--- src/rtl/demux_stream.sv ---
// Registered 1-to-NCH stream demultiplexer with per-channel one-entry output
// registers, broadcast mode and a saturating count of out-of-range drops.
module demux_stream #(
    parameter int unsigned width = 8,
    parameter int unsigned snum  = 3,
    parameter int unsigned NCH   = 8
) (
    input  logic                 clk,
    input  logic                 rst_n,
    input  logic [width-1:0]     i,
    input  logic [snum-1:0]      sel,
    input  logic                 bcast,
    input  logic                 i_valid,
    output logic                 i_ready,
    output logic [NCH*width-1:0] o,
    output logic [NCH-1:0]       o_valid,
    input  logic [NCH-1:0]       o_ready,
    output logic                 err,
    output logic [7:0]           err_cnt
);

    logic [NCH-1:0] can_acc;
    logic [NCH-1:0] sel_hit;
    logic [NCH-1:0] load;
    logic           in_range;
    logic           xfer;
    logic           drop;

    // A full register that drains this cycle may reload in the same cycle.
    assign can_acc = ~o_valid | o_ready;

    always_comb begin
        sel_hit = '0;
        for (int unsigned k = 0; k < NCH; k++) begin
            sel_hit[k] = (32'(sel) == k);
        end
    end

    assign in_range = |sel_hit;

    always_comb begin
        if (bcast) begin
            i_ready = &can_acc;
        end else if (in_range) begin
            i_ready = |(sel_hit & can_acc);
        end else begin
            i_ready = 1'b1;
        end
    end

    assign xfer = i_valid && i_ready;
    assign load = !xfer ? '0 : (bcast ? '1 : sel_hit);
    assign drop = xfer && !bcast && !in_range;

    // Load takes priority over drain, so a simultaneous drain and load leaves no bubble.
    always_ff @(posedge clk or negedge rst_n) begin
        if (!rst_n) begin
            o       <= '0;
            o_valid <= '0;
        end else begin
            for (int unsigned k = 0; k < NCH; k++) begin
                if (load[k]) begin
                    o[k*width +: width] <= i;
                    o_valid[k]          <= 1'b1;
                end else if (o_ready[k]) begin
                    o_valid[k] <= 1'b0;
                end
            end
        end
    end

    always_ff @(posedge clk or negedge rst_n) begin
        if (!rst_n) begin
            err     <= 1'b0;
            err_cnt <= '0;
        end else begin
            err <= drop;
            if (drop && err_cnt != 8'hFF) begin
                err_cnt <= err_cnt + 8'd1;
            end
        end
    end

endmodule

--- config.mk ---
export PLATFORM = asap7
export DESIGN_NAME = demux_stream
export DESIGN_NICKNAME = d
export VERILOG_FILES = /design/src/rtl/demux_stream.sv
export SDC_FILE = /design/constraint.sdc
export NUM_CORES = 1
export LEC_CHECK = 0
export ABC_AREA = 1
export BUFFER_PORTS_ARGS = -buffer_cell BUFx2_ASAP7_75t_R
export CORE_MARGIN = 1
export CORE_UTILIZATION = 40
export CORNER = WC
export CTS_BUF_LIST = BUFx8_ASAP7_75t_R BUFx16f_ASAP7_75t_R
export CTS_CLUSTER_SIZE = 10
export DETAILED_ROUTE_END_ITERATION = 12
export PLACE_DENSITY = 0.61
export SYNTH_ARGS = -nofsm -noshare
export SYNTH_HDL_FRONTEND = slang
export SYNTH_SLANG_ARGS = --single-unit
--- constraint.sdc ---
# times in ps, capacitances in fF
create_clock -name clk -period 540 [get_ports clk]
set_input_delay 54 -clock clk [delete_from_list [all_inputs] [get_ports clk]]
set_output_delay 54 -clock clk [all_outputs]
set_load 5 [all_outputs]
Word level (Yosys, flattened, before mapping)
Index checks and enable logic that the tools add are counted.
{"block": "totals", "register_bits": 81, "in_bits": 23, "elab_cells": 68}
{"block": "op_classes", "addsub": 1, "eq_ne": 8, "n_mux": 20, "bitwise": 3, "reduce_logical": 18}
{"cell": "$mux W1", "count": 18}
{"cell": "$mux W8", "count": 2}
{"cell": "$reduce_bool A2 Y1", "count": 8}
{"cell": "$reduce_or A8 Y1", "count": 2}
{"cell": "$eq A3 B3 Y1 const B", "count": 4}
{"cell": "$add A8 B1 Y8 const B", "count": 1}
{"cell": "$and A8 B8 Y8", "count": 1}
{"cell": "$ne A8 B8 Y1 const B", "count": 1}
{"cell": "$not A8 Y8", "count": 1}
{"cell": "$or A8 B8 Y8", "count": 1}
{"cell": "$reduce_and A8 Y1", "count": 1}
{"cell": "$eq A3 B2 Y1 const B", "count": 2}
{"cell": "$logic_and A1 B1 Y1", "count": 4}
{"cell": "$eq A3 B1 Y1 const B", "count": 1}
{"cell": "$logic_not A3 Y1", "count": 1}
{"cell": "$logic_not A1 Y1", "count": 2}

Logic depth before layout (Yosys ltp)
Gate-level depths: netlist of the first run.
{"block": "logic_depth", "word_depth": 10, "ltp_mapped": 13}

Worst setup path after synthesis of the first run
No wires, ideal clock.
{"block": "synth_path", "path_kind": "reg-to-reg", "from": "register o_valid[7]", "to": "register o[27]", "setup_ps": 36.9, "arrival_ps": 384.4, "required_ps": 503.1, "path_slack_ps": 118.7, "stages_incl_launch_ff": 11, "synth_period_minus_slack_ps": 421.3, "cell_sequence": "DFFASRHQNx1 NOR2x1 INVx1 AND3x1 NAND3x1 INVx1 OAI21x1 BUFx10 BUFx12f OAI21x1 NAND2x2"}
{"block": "synth_via", "elab_chain_cells": 8, "elab_cells_between_ends": 9}
{"item": "start: declaration", "line_no": "16", "rtl": "output logic [NCH-1:0] o_valid,"}
{"item": "start signal: assignment", "line_no": "59", "rtl": "o_valid <= '0;"}
{"item": "start signal: indexed assignment", "line_no": "64", "rtl": "o_valid[k] <= 1'b1;"}
{"item": "start signal: indexed assignment", "line_no": "66", "rtl": "o_valid[k] <= 1'b0;"}
{"item": "$not A8 Y8 (*)", "line_no": "30", "rtl": "assign can_acc = ~o_valid | o_ready;"}
{"item": "$or A8 B8 Y8 (*)", "line_no": "30"}
{"item": "$and A8 B8 Y8", "line_no": "45", "rtl": "i_ready = |(sel_hit & can_acc);"}
{"item": "$reduce_or A8 Y1", "line_no": "45"}
{"item": "$mux W1", "line_no": "44", "rtl": "end else if (in_range) begin"}
{"item": "$mux W1 (*)", "line_no": "42", "rtl": "if (bcast) begin"}
{"item": "$logic_and A1 B1 Y1 (*)", "line_no": "51", "rtl": "assign xfer = i_valid && i_ready;"}
{"item": "$mux W8 (*)", "line_no": "52", "rtl": "assign load = !xfer ? '0 : (bcast ? '1 : sel_hit);"}
{"item": "end signal: indexed assignment", "line_no": "63", "rtl": "o[k*width +: width] <= i;"}
{"item": "end: declaration", "line_no": "15", "rtl": "output logic [NCH*width-1:0] o,"}
Mark *: on every way between the ends. The rest lies on a longest branch, timed or not.
A chain may end at the register's enable or synchronous reset.

Worst setup path after layout of the first run
{"block": "layout_path", "from": "register o_valid[1]", "to": "output i_ready"}
{"block": "layout_via", "elab_chain_cells": 6, "elab_cells_between_ends": 7}
{"item": "$not A8 Y8 (*)", "line_no": "30"}
{"item": "$or A8 B8 Y8 (*)", "line_no": "30"}
{"item": "$and A8 B8 Y8", "line_no": "45"}
{"item": "$reduce_or A8 Y1", "line_no": "45"}
{"item": "$mux W1", "line_no": "44"}
{"item": "$mux W1 (*)", "line_no": "42"}
{"item": "end: declaration", "line_no": "14", "rtl": "output logic i_ready,"}
Marks and branches as above.

==> reports/metrics.yaml, run 1 <==
placement:
  dp_slack_ps: 58.41
  dp_cells: 709
  dp_hpwl_um: 1083
  port_buffers: 95
  gp_congestion: 0.5630
timing:
  tightest_slew_ps: 234.9
  setup_slack_ps: 75.08
  max-slew-margin-rel: 0.2660
  hold_viol: 0
  fin_crit_ps: 464.9
  fin_crit_sh: 0.8610
  tns_ps: 0
  fmax_ghz: 2.151
  timing.hold.ws_ps: 17.06
  report.final.slew_viol_count: 0
  rsz0062_at_grt: "no"
  finalSetupViolations: 0
  fin_skew_ps: 3.949
power:
  p_leak_nw: 649.1
  vdd_drop_max_uv: 1620
  p_seq_frac: 0.316
  p_per_area_nw_per_um2: 6765
  p_clk_frac: 0.166
  switching_share: 0.4483
  internal_power_mw: 0.3032
  p_comb_frac: 0.518
  total_power_mw: 0.5507
  p_sw_mw: 0.2469
detailed_routing:
  route.m3.wl_um: 690
  drt_wl_total_um: 1448
  ant_nets: 0
  drc: 0
  wl_m2_um: 576
  dr.pass1.iters: 4
  num_vias: 4436
  dr_wl_m4_um: 126
  routed_via_density: 6.136
  drt_iter0_drc: 86
  wl_per_cell_um: 2.003
synthesis:
  yosys.area.top_type_share: 0.3865
  syn_inst: 467
  ys.flop_type: "DFFASRHQNx1"
  synthTopCellsByArea: "DFFASRHQNx1, NAND3x1, OAI21x1"
  synth_top_area_cell: "DFFASRHQNx1"
  yosysSeqAreaShare: 0.3865
  synth.avg_cell_area_sq_um: 0.1512
  netlist_area_sq_um: 70.63
  async_flop_share: 1.000
  yosysWarnings: 1
  ys_types: 26
  synth_seq_cells: 72
clocking:
  cts_inserted_buffers: 9
  cts_root_buf: "BUFx8"
  path_clk_slew_ps: 21
  cts_tree: "built"
  cts_num_sinks: 72
  worstSkewPairLatency_ps: 76
  cts_resized: 0
  htree_levels: 3
  hold_buffers: 0
  postCtsSetupBuffers: 0
  clk_path_buf_depth: 2
setup_path:
  crit_fanout: 4
  worst-path-stages: 7
  crit_path_top_delay_cell: "DFFASRHQNx1"
  worstPathCellList: "NOR2x1 -> NOR3x1 -> NOR2x1 -> NAND2x1 -> OAI21x1 -> NAND2x1 -> BUFx2"
  path_class: "flip-flop to primary output"
  ff2ff_path_depth: 9
  critPathLaunchType: "flip-flop"
  cp_data_arrival_time_ps: 411
  path_buf_inv: 1
  crit-reg2reg-launch: "o_valid[0]"
  critical-path-top-delay-family: "simple AND/OR/NAND/NOR gates"
  slowest_delay_ps: 98
  r2r_setup_slack_ps: 77
  cp-startpoint: "o_valid[1]"
  r2r_end: "o[60]"
  critPathRequiredTime_ps: 486
  crit_end: "i_ready"
  end_kind: "primary output"
floorplanning:
  top_level_ports: 105
  chipWidth_um: 15.29
  core_area_sq_um: 171.5
  die_area_sq_um: 233.7
  die_y_um: 15.29
  initial_core_util: 0.4119
  rows: 48
global_route:
  grt_max_degree: 48
  grt_pass1_wl_um: 2246
  grt_usage: 0.07877
  grt_pass1_vias: 4221
  globalRouteOverflowTotal: 0
layout:
  area_delta_synth_final_pct: 15.26
  finalNetCount: 647
  layout.cells.non_filler: 723
  n_antenna_cell: 0
  final_layout_size_suffix_gt1_frac: 0.2951
hold_path:
  hold_path.class: "input pin to async pin"
run:
  maxCapViolCount: 0
outcome:
  outcome: "completed"
[final cells by class]
class / instances / area (sq um)
tap: 96 / 2.799
multi-input combinational: 260 / 33.62
clock inverter: 4 / 0.1895
clock buffer: 10 / 1.750
tie: 81 / 3.543
fill: 921 / 90.06
timing repair buffer: 106 / 7.975
sequential: 72 / 27.29
inverter: 94 / 4.228
[synthesized netlist by cell type, types with 2 or more instances]
master / instances
INVx1: 88
DFFASRHQNx1: 72
NAND3x1: 69
OAI21x1: 68
NAND2x2: 53
NAND2x1: 24
BUFx2: 20
NOR2x1: 19
BUFx12f: 11
AO21x1: 8
INVx2: 5
NOR2x2: 5
BUFx6f: 4
NOR3x1: 4
AND2x2: 3
BUFx3: 3
AOI21x1: 2
[registers in the layout (all words and copies together), names as in the netlist]
name	count
o	64
o_valid	8
[worst register-to-register path, stage by stage (launching register included)]
cell and delay [ps]:
DFFASRHQNx1 98, NOR2x1 41, INVx1 31, AND4x1 35, NAND3x1 33, INVx1 24, OAI21x1 29, BUFx5 76
OAI21x1 40, NAND2x2 24
[metrics by stage]
step	cell area, sq um	utilization
after detailed placement	79.46	0.4634
after floorplan	74.08	-
after CTS	81.40	0.4747
final	81.40	0.4747
after global routing	81.40	0.4747
after global placement	79.46	0.4634
[kinds of logic (layout without fill, tap and decap cells)]
group / count (synthesis) / after routing / synth area share
other cells: 2 / 81 / 0.001239
compound gates: 80 / 80 / 0.1296
simple gates: 180 / 180 / 0.3464
buf+inv: 133 / 214 / 0.1363
flops: 72 / 72 / 0.3865
[worst min-delay path by stage]
stage / endpoint / slack (ps) / cells after the start
after detailed placement: o[36] / 97 / 3
after floorplan: o[0] / 26 / 0
after global placement: o[25] / 96 / 3
after CTS: o[25] / 20 / 1
after global routing: o[25] / 19 / 1
final: o[25] / 17 / 1
[per-layer routing]
layer,track usage,share of wire,vias to the layer above
M7,0,0,-
M6,0,0,0
M5,0.02860,0.038,0
M4,0.02783,0.087,67
M3,0.1531,0.48,204
M2,0.1770,0.40,2507
M1,-,-,1658
[layout by cell type, fill, tap and decap left out]
master / instances
INVx1: 91
BUFx5: 4
AO21x1: 8
NOR2x2: 5
AND2x2: 3
NAND2x2: 53
INVx2: 6
TIELOx1: 9
NOR3x1: 4
NAND3x1: 69
TIEHIx1: 72
BUFx3: 5
OAI22x1: 1
OAI21x1: 68
NOR2x1: 19
BUFx8: 10
INVx4: 1
OR2x2: 1
AOI22x1: 1
BUFx2: 97
DFFASRHQNx1: 72
AND3x1: 1
AND4x1: 1
NAND2x1: 24
AOI21x1: 2
[power groups by stage]
stage          Combinational (mW)  Sequential, mW  Clock [mW]
3_3_place_gp                0.286           0.176           0
2_1_floorplan               0.237           0.175           0
5_1_grt                     0.299           0.176      0.0975
6_report                    0.285           0.174      0.0915
3_5_place_dp                0.288           0.177           0
4_1_cts                     0.289           0.174      0.0935
No activity file was read; power rests on OpenSTA's default activity.
==> run 2, diff against run 1 <==
--- a/config.mk
+++ b/config.mk
@@ -8,12 +8,13 @@
 export ABC_AREA = 1
 export BUFFER_PORTS_ARGS = -buffer_cell BUFx2_ASAP7_75t_R
 export CORE_MARGIN = 1
-export CORE_UTILIZATION = 40
+export CORE_UTILIZATION = 45
 export CORNER = WC
 export CTS_BUF_LIST = BUFx8_ASAP7_75t_R BUFx16f_ASAP7_75t_R
 export CTS_CLUSTER_SIZE = 10
 export DETAILED_ROUTE_END_ITERATION = 12
-export PLACE_DENSITY = 0.61
+export GPL_TIMING_DRIVEN = 0
+export PLACE_DENSITY = 0.67
 export SYNTH_ARGS = -nofsm -noshare
 export SYNTH_HDL_FRONTEND = slang
 export SYNTH_SLANG_ARGS = --single-unit
==> reports/metrics.yaml, run 2 (same netlist as run 1, synthesis figures left out) <==
setup_path:
  worstPathCellList: "NOR2x1 -> INVx1 -> AND3x1 -> NAND3x1 -> INVx1 -> OAI21x1 -> BUFx10 -> BUFx12f -> OAI21x1 -> NAND2x2"
  end_kind: "flip-flop"
  slowest_delay_ps: 100
  r2r_setup_slack_ps: 80
  r2r_end: "o[55]"
  cp-startpoint: "o_valid[2]"
  crit_path_top_delay_cell: "DFFASRHQNx1"
  path_class: "flip-flop to flip-flop"
  ff2ff_path_depth: 10
  crit_end: "o[55]"
  crit_fanout: 10
  cp_data_arrival_time_ps: 504
  critPathLaunchType: "flip-flop"
  crit-reg2reg-launch: "o_valid[2]"
  critPathRequiredTime_ps: 584
timing:
  fin_skew_ps: 4.570
  rsz0062_at_grt: "no"
  finalSetupViolations: 0
  fin_crit_sh: 0.8512
  hold_viol: 0
  max-slew-margin-rel: 0.3705
  report.final.slew_viol_count: 0
  fin_crit_ps: 459.7
  tns_ps: 0
  tightest_slew_ps: 201.5
  fmax_ghz: 2.176
layout:
  final_cell_mix: "BUFx2, INVx1, DFFASRHQNx1, TIEHIx1, NAND3x1"
  final_layout_size_suffix_gt1_frac: 0.3220
  final_common_cell: "BUFx2"
  regMostFlops: "o"
  area_delta_synth_final_pct: 21.12
  reg_top3: "o: 64 flops, o_valid: 8 flops"
  n_antenna_cell: 0
  largest_register_ff_count: 64
  finalNetCount: 668
  post-route-util: 0.5521
power:
  p_per_area_nw_per_um2: 6597
  vdd_drop_max_uv: 1832
  p_leak_nw: 767.8
placement:
  dp_hpwl_um: 1083
  gp_congestion: 0.5400
  port_buffers: 85
clocking:
  cts_root_buf: "BUFx8"
  worstSkewPairLatency_ps: 75
  cts_inserted_buffers: 9
  htree_levels: 3
  cts_tree: "built"
  cts_resized: 0
  path_clk_slew_ps: 23
  clk_path_buf_depth: 2
  cts_num_sinks: 72
floorplanning:
  die_area_sq_um: 211.0
  rows: 46
  die_y_um: 14.53
  initial_core_util: 0.4559
  chipWidth_um: 14.53
  top_level_ports: 105
  core_area_sq_um: 154.9
global_route:
  grt_pass1_vias: 4259
  grt_usage: 0.08365
  grt_max_degree: 28
  grt_pass1_wl_um: 2204
  globalRouteOverflowTotal: 0
detailed_routing:
  wl_per_cell_um: 1.900
  num_vias: 4464
  drt_iter0_drc: 52
  routed_via_density: 6.024
  dr.pass1.iters: 3
  ant_nets: 0
  drc: 0
  drt_wl_total_um: 1408
hold_path:
  hold_path.class: "input pin to async pin"
outcome:
  outcome: "completed"
run:
  maxCapViolCount: 0
-- run 2: changes by cell type in the layout (fill, tap and decap cells not counted), sizes merged --
cell,delta
BUF,+20
INV,+2
-- run 2: area by class of cell --
| type | instances | area (sq um) |
|---|---|---|
| Timing Repair Buffer | 88 | 6.867 |
| Clock inverter | 6 | 0.3353 |
| Tie cell | 81 | 3.543 |
| Sequential cell | 72 | 27.29 |
| Inverter | 94 | 4.228 |
| Fill cell | 808 | 69.39 |
| Clock buffer | 9 | 1.575 |
| Tap cell | 92 | 2.683 |
| Multi-Input combinational cell | 260 | 33.62 |
| Buffer | 39 | 5.395 |
-- run 2: metal layers --
| layer | share of wire | global-route usage | wire length [um] | vias up |
|---|---|---|---|---|
| M7 | 0 | 0 | 0 | - |
| M6 | 0 | 0 | 0 | 0 |
| M5 | 0.035 | 0.02682 | 49 | 0 |
| M4 | 0.080 | 0.02310 | 112 | 66 |
| M3 | 0.51 | 0.1695 | 718 | 235 |
| M2 | 0.38 | 0.1881 | 528 | 2462 |
| M1 | - | - | - | 1701 |
-- run 2: worst min path at each step --
| stage | from | endpoint |
|---|---|---|
| 2_1_floorplan | rst_n | o[0] |
| 3_3_place_gp | o[24] | o[24] |
| 3_5_place_dp | rst_n | o[33] |
| 4_1_cts | rst_n | o[33] |
| 5_1_grt | rst_n | o[33] |
| 6_report | rst_n | o[33] |
-- run 2: power by group --
group	switching, mW	leakage [nW]	internal (mW)
combinational	0.197	571	0.102
clock	0.0439	33.6	0.0463
sequential	0.0113	163	0.163
-- run 2: timing repair --
action	4_1_cts	5_1_grt
hold endpoints to repair	26	0
setup buffers	0	0
hold buffers	1	0
-- run 2: per-stage QoR --
step,cells,instance area (sq um),setup WS (ps),total power [mW],hold WS [ps]
global placement,723,82.96,84.03,0.4752,96.05
CTS,741,85.54,81.63,0.5697,17.36
global route,741,85.54,61.45,0.5851,17.66
detailed placement,725,83.56,81.52,0.4793,81.93
finish,741,85.54,80.34,0.5643,17.46
floorplan,546,74.08,118.7,0.4128,25.75
-- run 2: critical path, delay by kind of cell, from the launching register on --
family                 cells  cell delay (ps)
buffers and inverters      4              137
DFF                        1              100
and+or+nand+nor            4              136
AOI/OAI and AO/OA          2               49
==> run 3, diff against run 2 <==
--- a/config.mk
+++ b/config.mk
@@ -6,15 +6,15 @@
 export NUM_CORES = 1
 export LEC_CHECK = 0
 export ABC_AREA = 1
-export BUFFER_PORTS_ARGS = -buffer_cell BUFx2_ASAP7_75t_R
 export CORE_MARGIN = 1
 export CORE_UTILIZATION = 45
 export CORNER = WC
 export CTS_BUF_LIST = BUFx8_ASAP7_75t_R BUFx16f_ASAP7_75t_R
 export CTS_CLUSTER_SIZE = 10
 export DETAILED_ROUTE_END_ITERATION = 12
+export DONT_BUFFER_PORTS = 1
 export GPL_TIMING_DRIVEN = 0
-export PLACE_DENSITY = 0.67
+export PLACE_DENSITY = 0.61
 export SYNTH_ARGS = -nofsm -noshare
 export SYNTH_HDL_FRONTEND = slang
 export SYNTH_SLANG_ARGS = --single-unit
==> reports/metrics.yaml, run 3 (same netlist as run 1, synthesis figures left out) <==
detailed_routing:
  num_vias: 4146
  drt_iter0_drc: 62
  drt_wl_total_um: 1412
  topRoutingLayerUsed: "M5"
  ant_nets: 0
  dr_wl_m4_um: 137
  dr.pass1.iters: 4
  route.m3.wl_um: 687
  routed_via_density: 6.291
  drc: 0
  wl_per_cell_um: 2.143
  wl_m2_um: 521
clocking:
  path_clk_slew_ps: 23
  postCtsSetupBuffers: 0
  hold_buffers: 5
  cts_inserted_buffers: 9
  clk_path_buf_depth: 2
  htree_levels: 3
  worstSkewPairLatency_ps: 76
  cts_tree: "built"
  cts_root_buf: "BUFx8"
  cts_num_sinks: 72
layout:
  post-route-util: 0.5136
  final_common_cell: "INVx1"
  final_cell_mix: "INVx1, DFFASRHQNx1, TIEHIx1, NAND3x1, OAI21x1"
  largest_register_ff_count: 64
  final_layout_size_suffix_gt1_frac: 0.2222
  finalNetCount: 585
  reg_top3: "o: 64 flops, o_valid: 8 flops"
  area_delta_synth_final_pct: 12.65
  n_antenna_cell: 0
  regMostFlops: "o"
setup_path:
  worstPathCellList: "NOR2x1 -> INVx1 -> AND3x1 -> NAND3x1 -> INVx1 -> OAI21x1 -> BUFx10 -> BUFx12f -> OAI21x1 -> NAND2x2"
  critPathLaunchType: "flip-flop"
  crit_path_top_delay_cell: "DFFASRHQNx1"
  critical-path-top-delay-family: "simple AND/OR/NAND/NOR gates"
  critPathRequiredTime_ps: 585
  path_buf_inv: 4
  end_kind: "flip-flop"
  cp_data_arrival_time_ps: 503
  r2r_setup_slack_ps: 82
  slowest_delay_ps: 100
  path_class: "flip-flop to flip-flop"
  crit_fanout: 10
placement:
  dp_hpwl_um: 1047
  port_buffers: 0
  gp_congestion: 0.5319
global_route:
  grt_usage: 0.08447
  grt_pass1_wl_um: 2171
  grt_max_degree: 73
  globalRouteOverflowTotal: 0
  grt_pass1_vias: 3864
run:
  maxCapViolCount: 0
timing:
  max-slew-margin-rel: 0.3614
  fin_skew_ps: 4.321
  rsz0062_at_grt: "no"
  tns_ps: 0
  report.final.slew_viol_count: 0
  fmax_ghz: 2.183
  hold_viol: 0
  fin_crit_sh: 0.8482
  finalSetupViolations: 0
  fin_crit_ps: 458.0
  tightest_slew_ps: 204.3
hold_path:
  hold_path.class: "input pin to flip-flop"
outcome:
  outcome: "completed"
power:
  vdd_drop_max_uv: 1777
  p_leak_nw: 672.1
  p_per_area_nw_per_um2: 6750
floorplanning:
  chipWidth_um: 14.53
  rows: 46
  top_level_ports: 105
  die_y_um: 14.53
  core_area_sq_um: 154.9
  die_area_sq_um: 211.0
  initial_core_util: 0.4559
==> run 3: changes by cell type in the layout (fill, tap and decap cells not counted), sizes merged <==
cell / previous run / this run
BUF: 136 / 56
INV: 100 / 98
==> run 3: path summary, 6_finish.rpt <==
path | startpoint | end | cells after the start
worst max-delay path | o_valid[7] | o[28] | 10
worst min-delay path | o_ready[2] | o_valid[2] | 2
worst max register to register | o_valid[7] | o[28] | 10
worst min register to register | o_valid[7] | o_valid[7] | 2
max in group asynchronous | rst_n | o_valid[1] | 2
min in group asynchronous | rst_n | o[57] | 2
==> run 3: through the flow <==
step | total power [mW] | setup slack, ps | hold WS, ps | cells | area (sq um)
after floorplan | 0.4128 | 118.7 | 25.75 | 546 | 74.08
after global placement | 0.4320 | 86.12 | 28.75 | 638 | 76.76
after detailed placement | 0.4349 | 85.79 | 28.53 | 638 | 76.76
after CTS | 0.5425 | 82.10 | 1.880 | 659 | 79.56
after global routing | 0.5576 | 59.80 | 1.915 | 659 | 79.56
final | 0.5371 | 81.96 | 4.409 | 659 | 79.56
==> run 3: cell type report <==
class	count	area, sq um
Fill cell	799	75.36
Tap cell	92	2.683
Tie cell	81	3.543
Timing Repair Buffer	5	0.4666
Sequential cell	72	27.29
Buffer	39	5.395
Clock inverter	4	0.2333
Clock buffer	12	2.100
Multi-Input combinational cell	260	33.62
Inverter	94	4.228
==> run 3: report_power, final <==
group	switching (mW)	internal, mW
Clock	0.0444	0.0603
Sequential	0.0111	0.163
Combinational	0.187	0.0708
Total	0.243	0.294
==> run 3: metal layers <==
metal | vias up | global-route usage
M1 | 1536 | -
M4 | 71 | 0.03437
M2 | 2315 | 0.1872
M6 | 0 | 0
M3 | 224 | 0.1649
M7 | - | 0
M5 | 0 | 0.02721
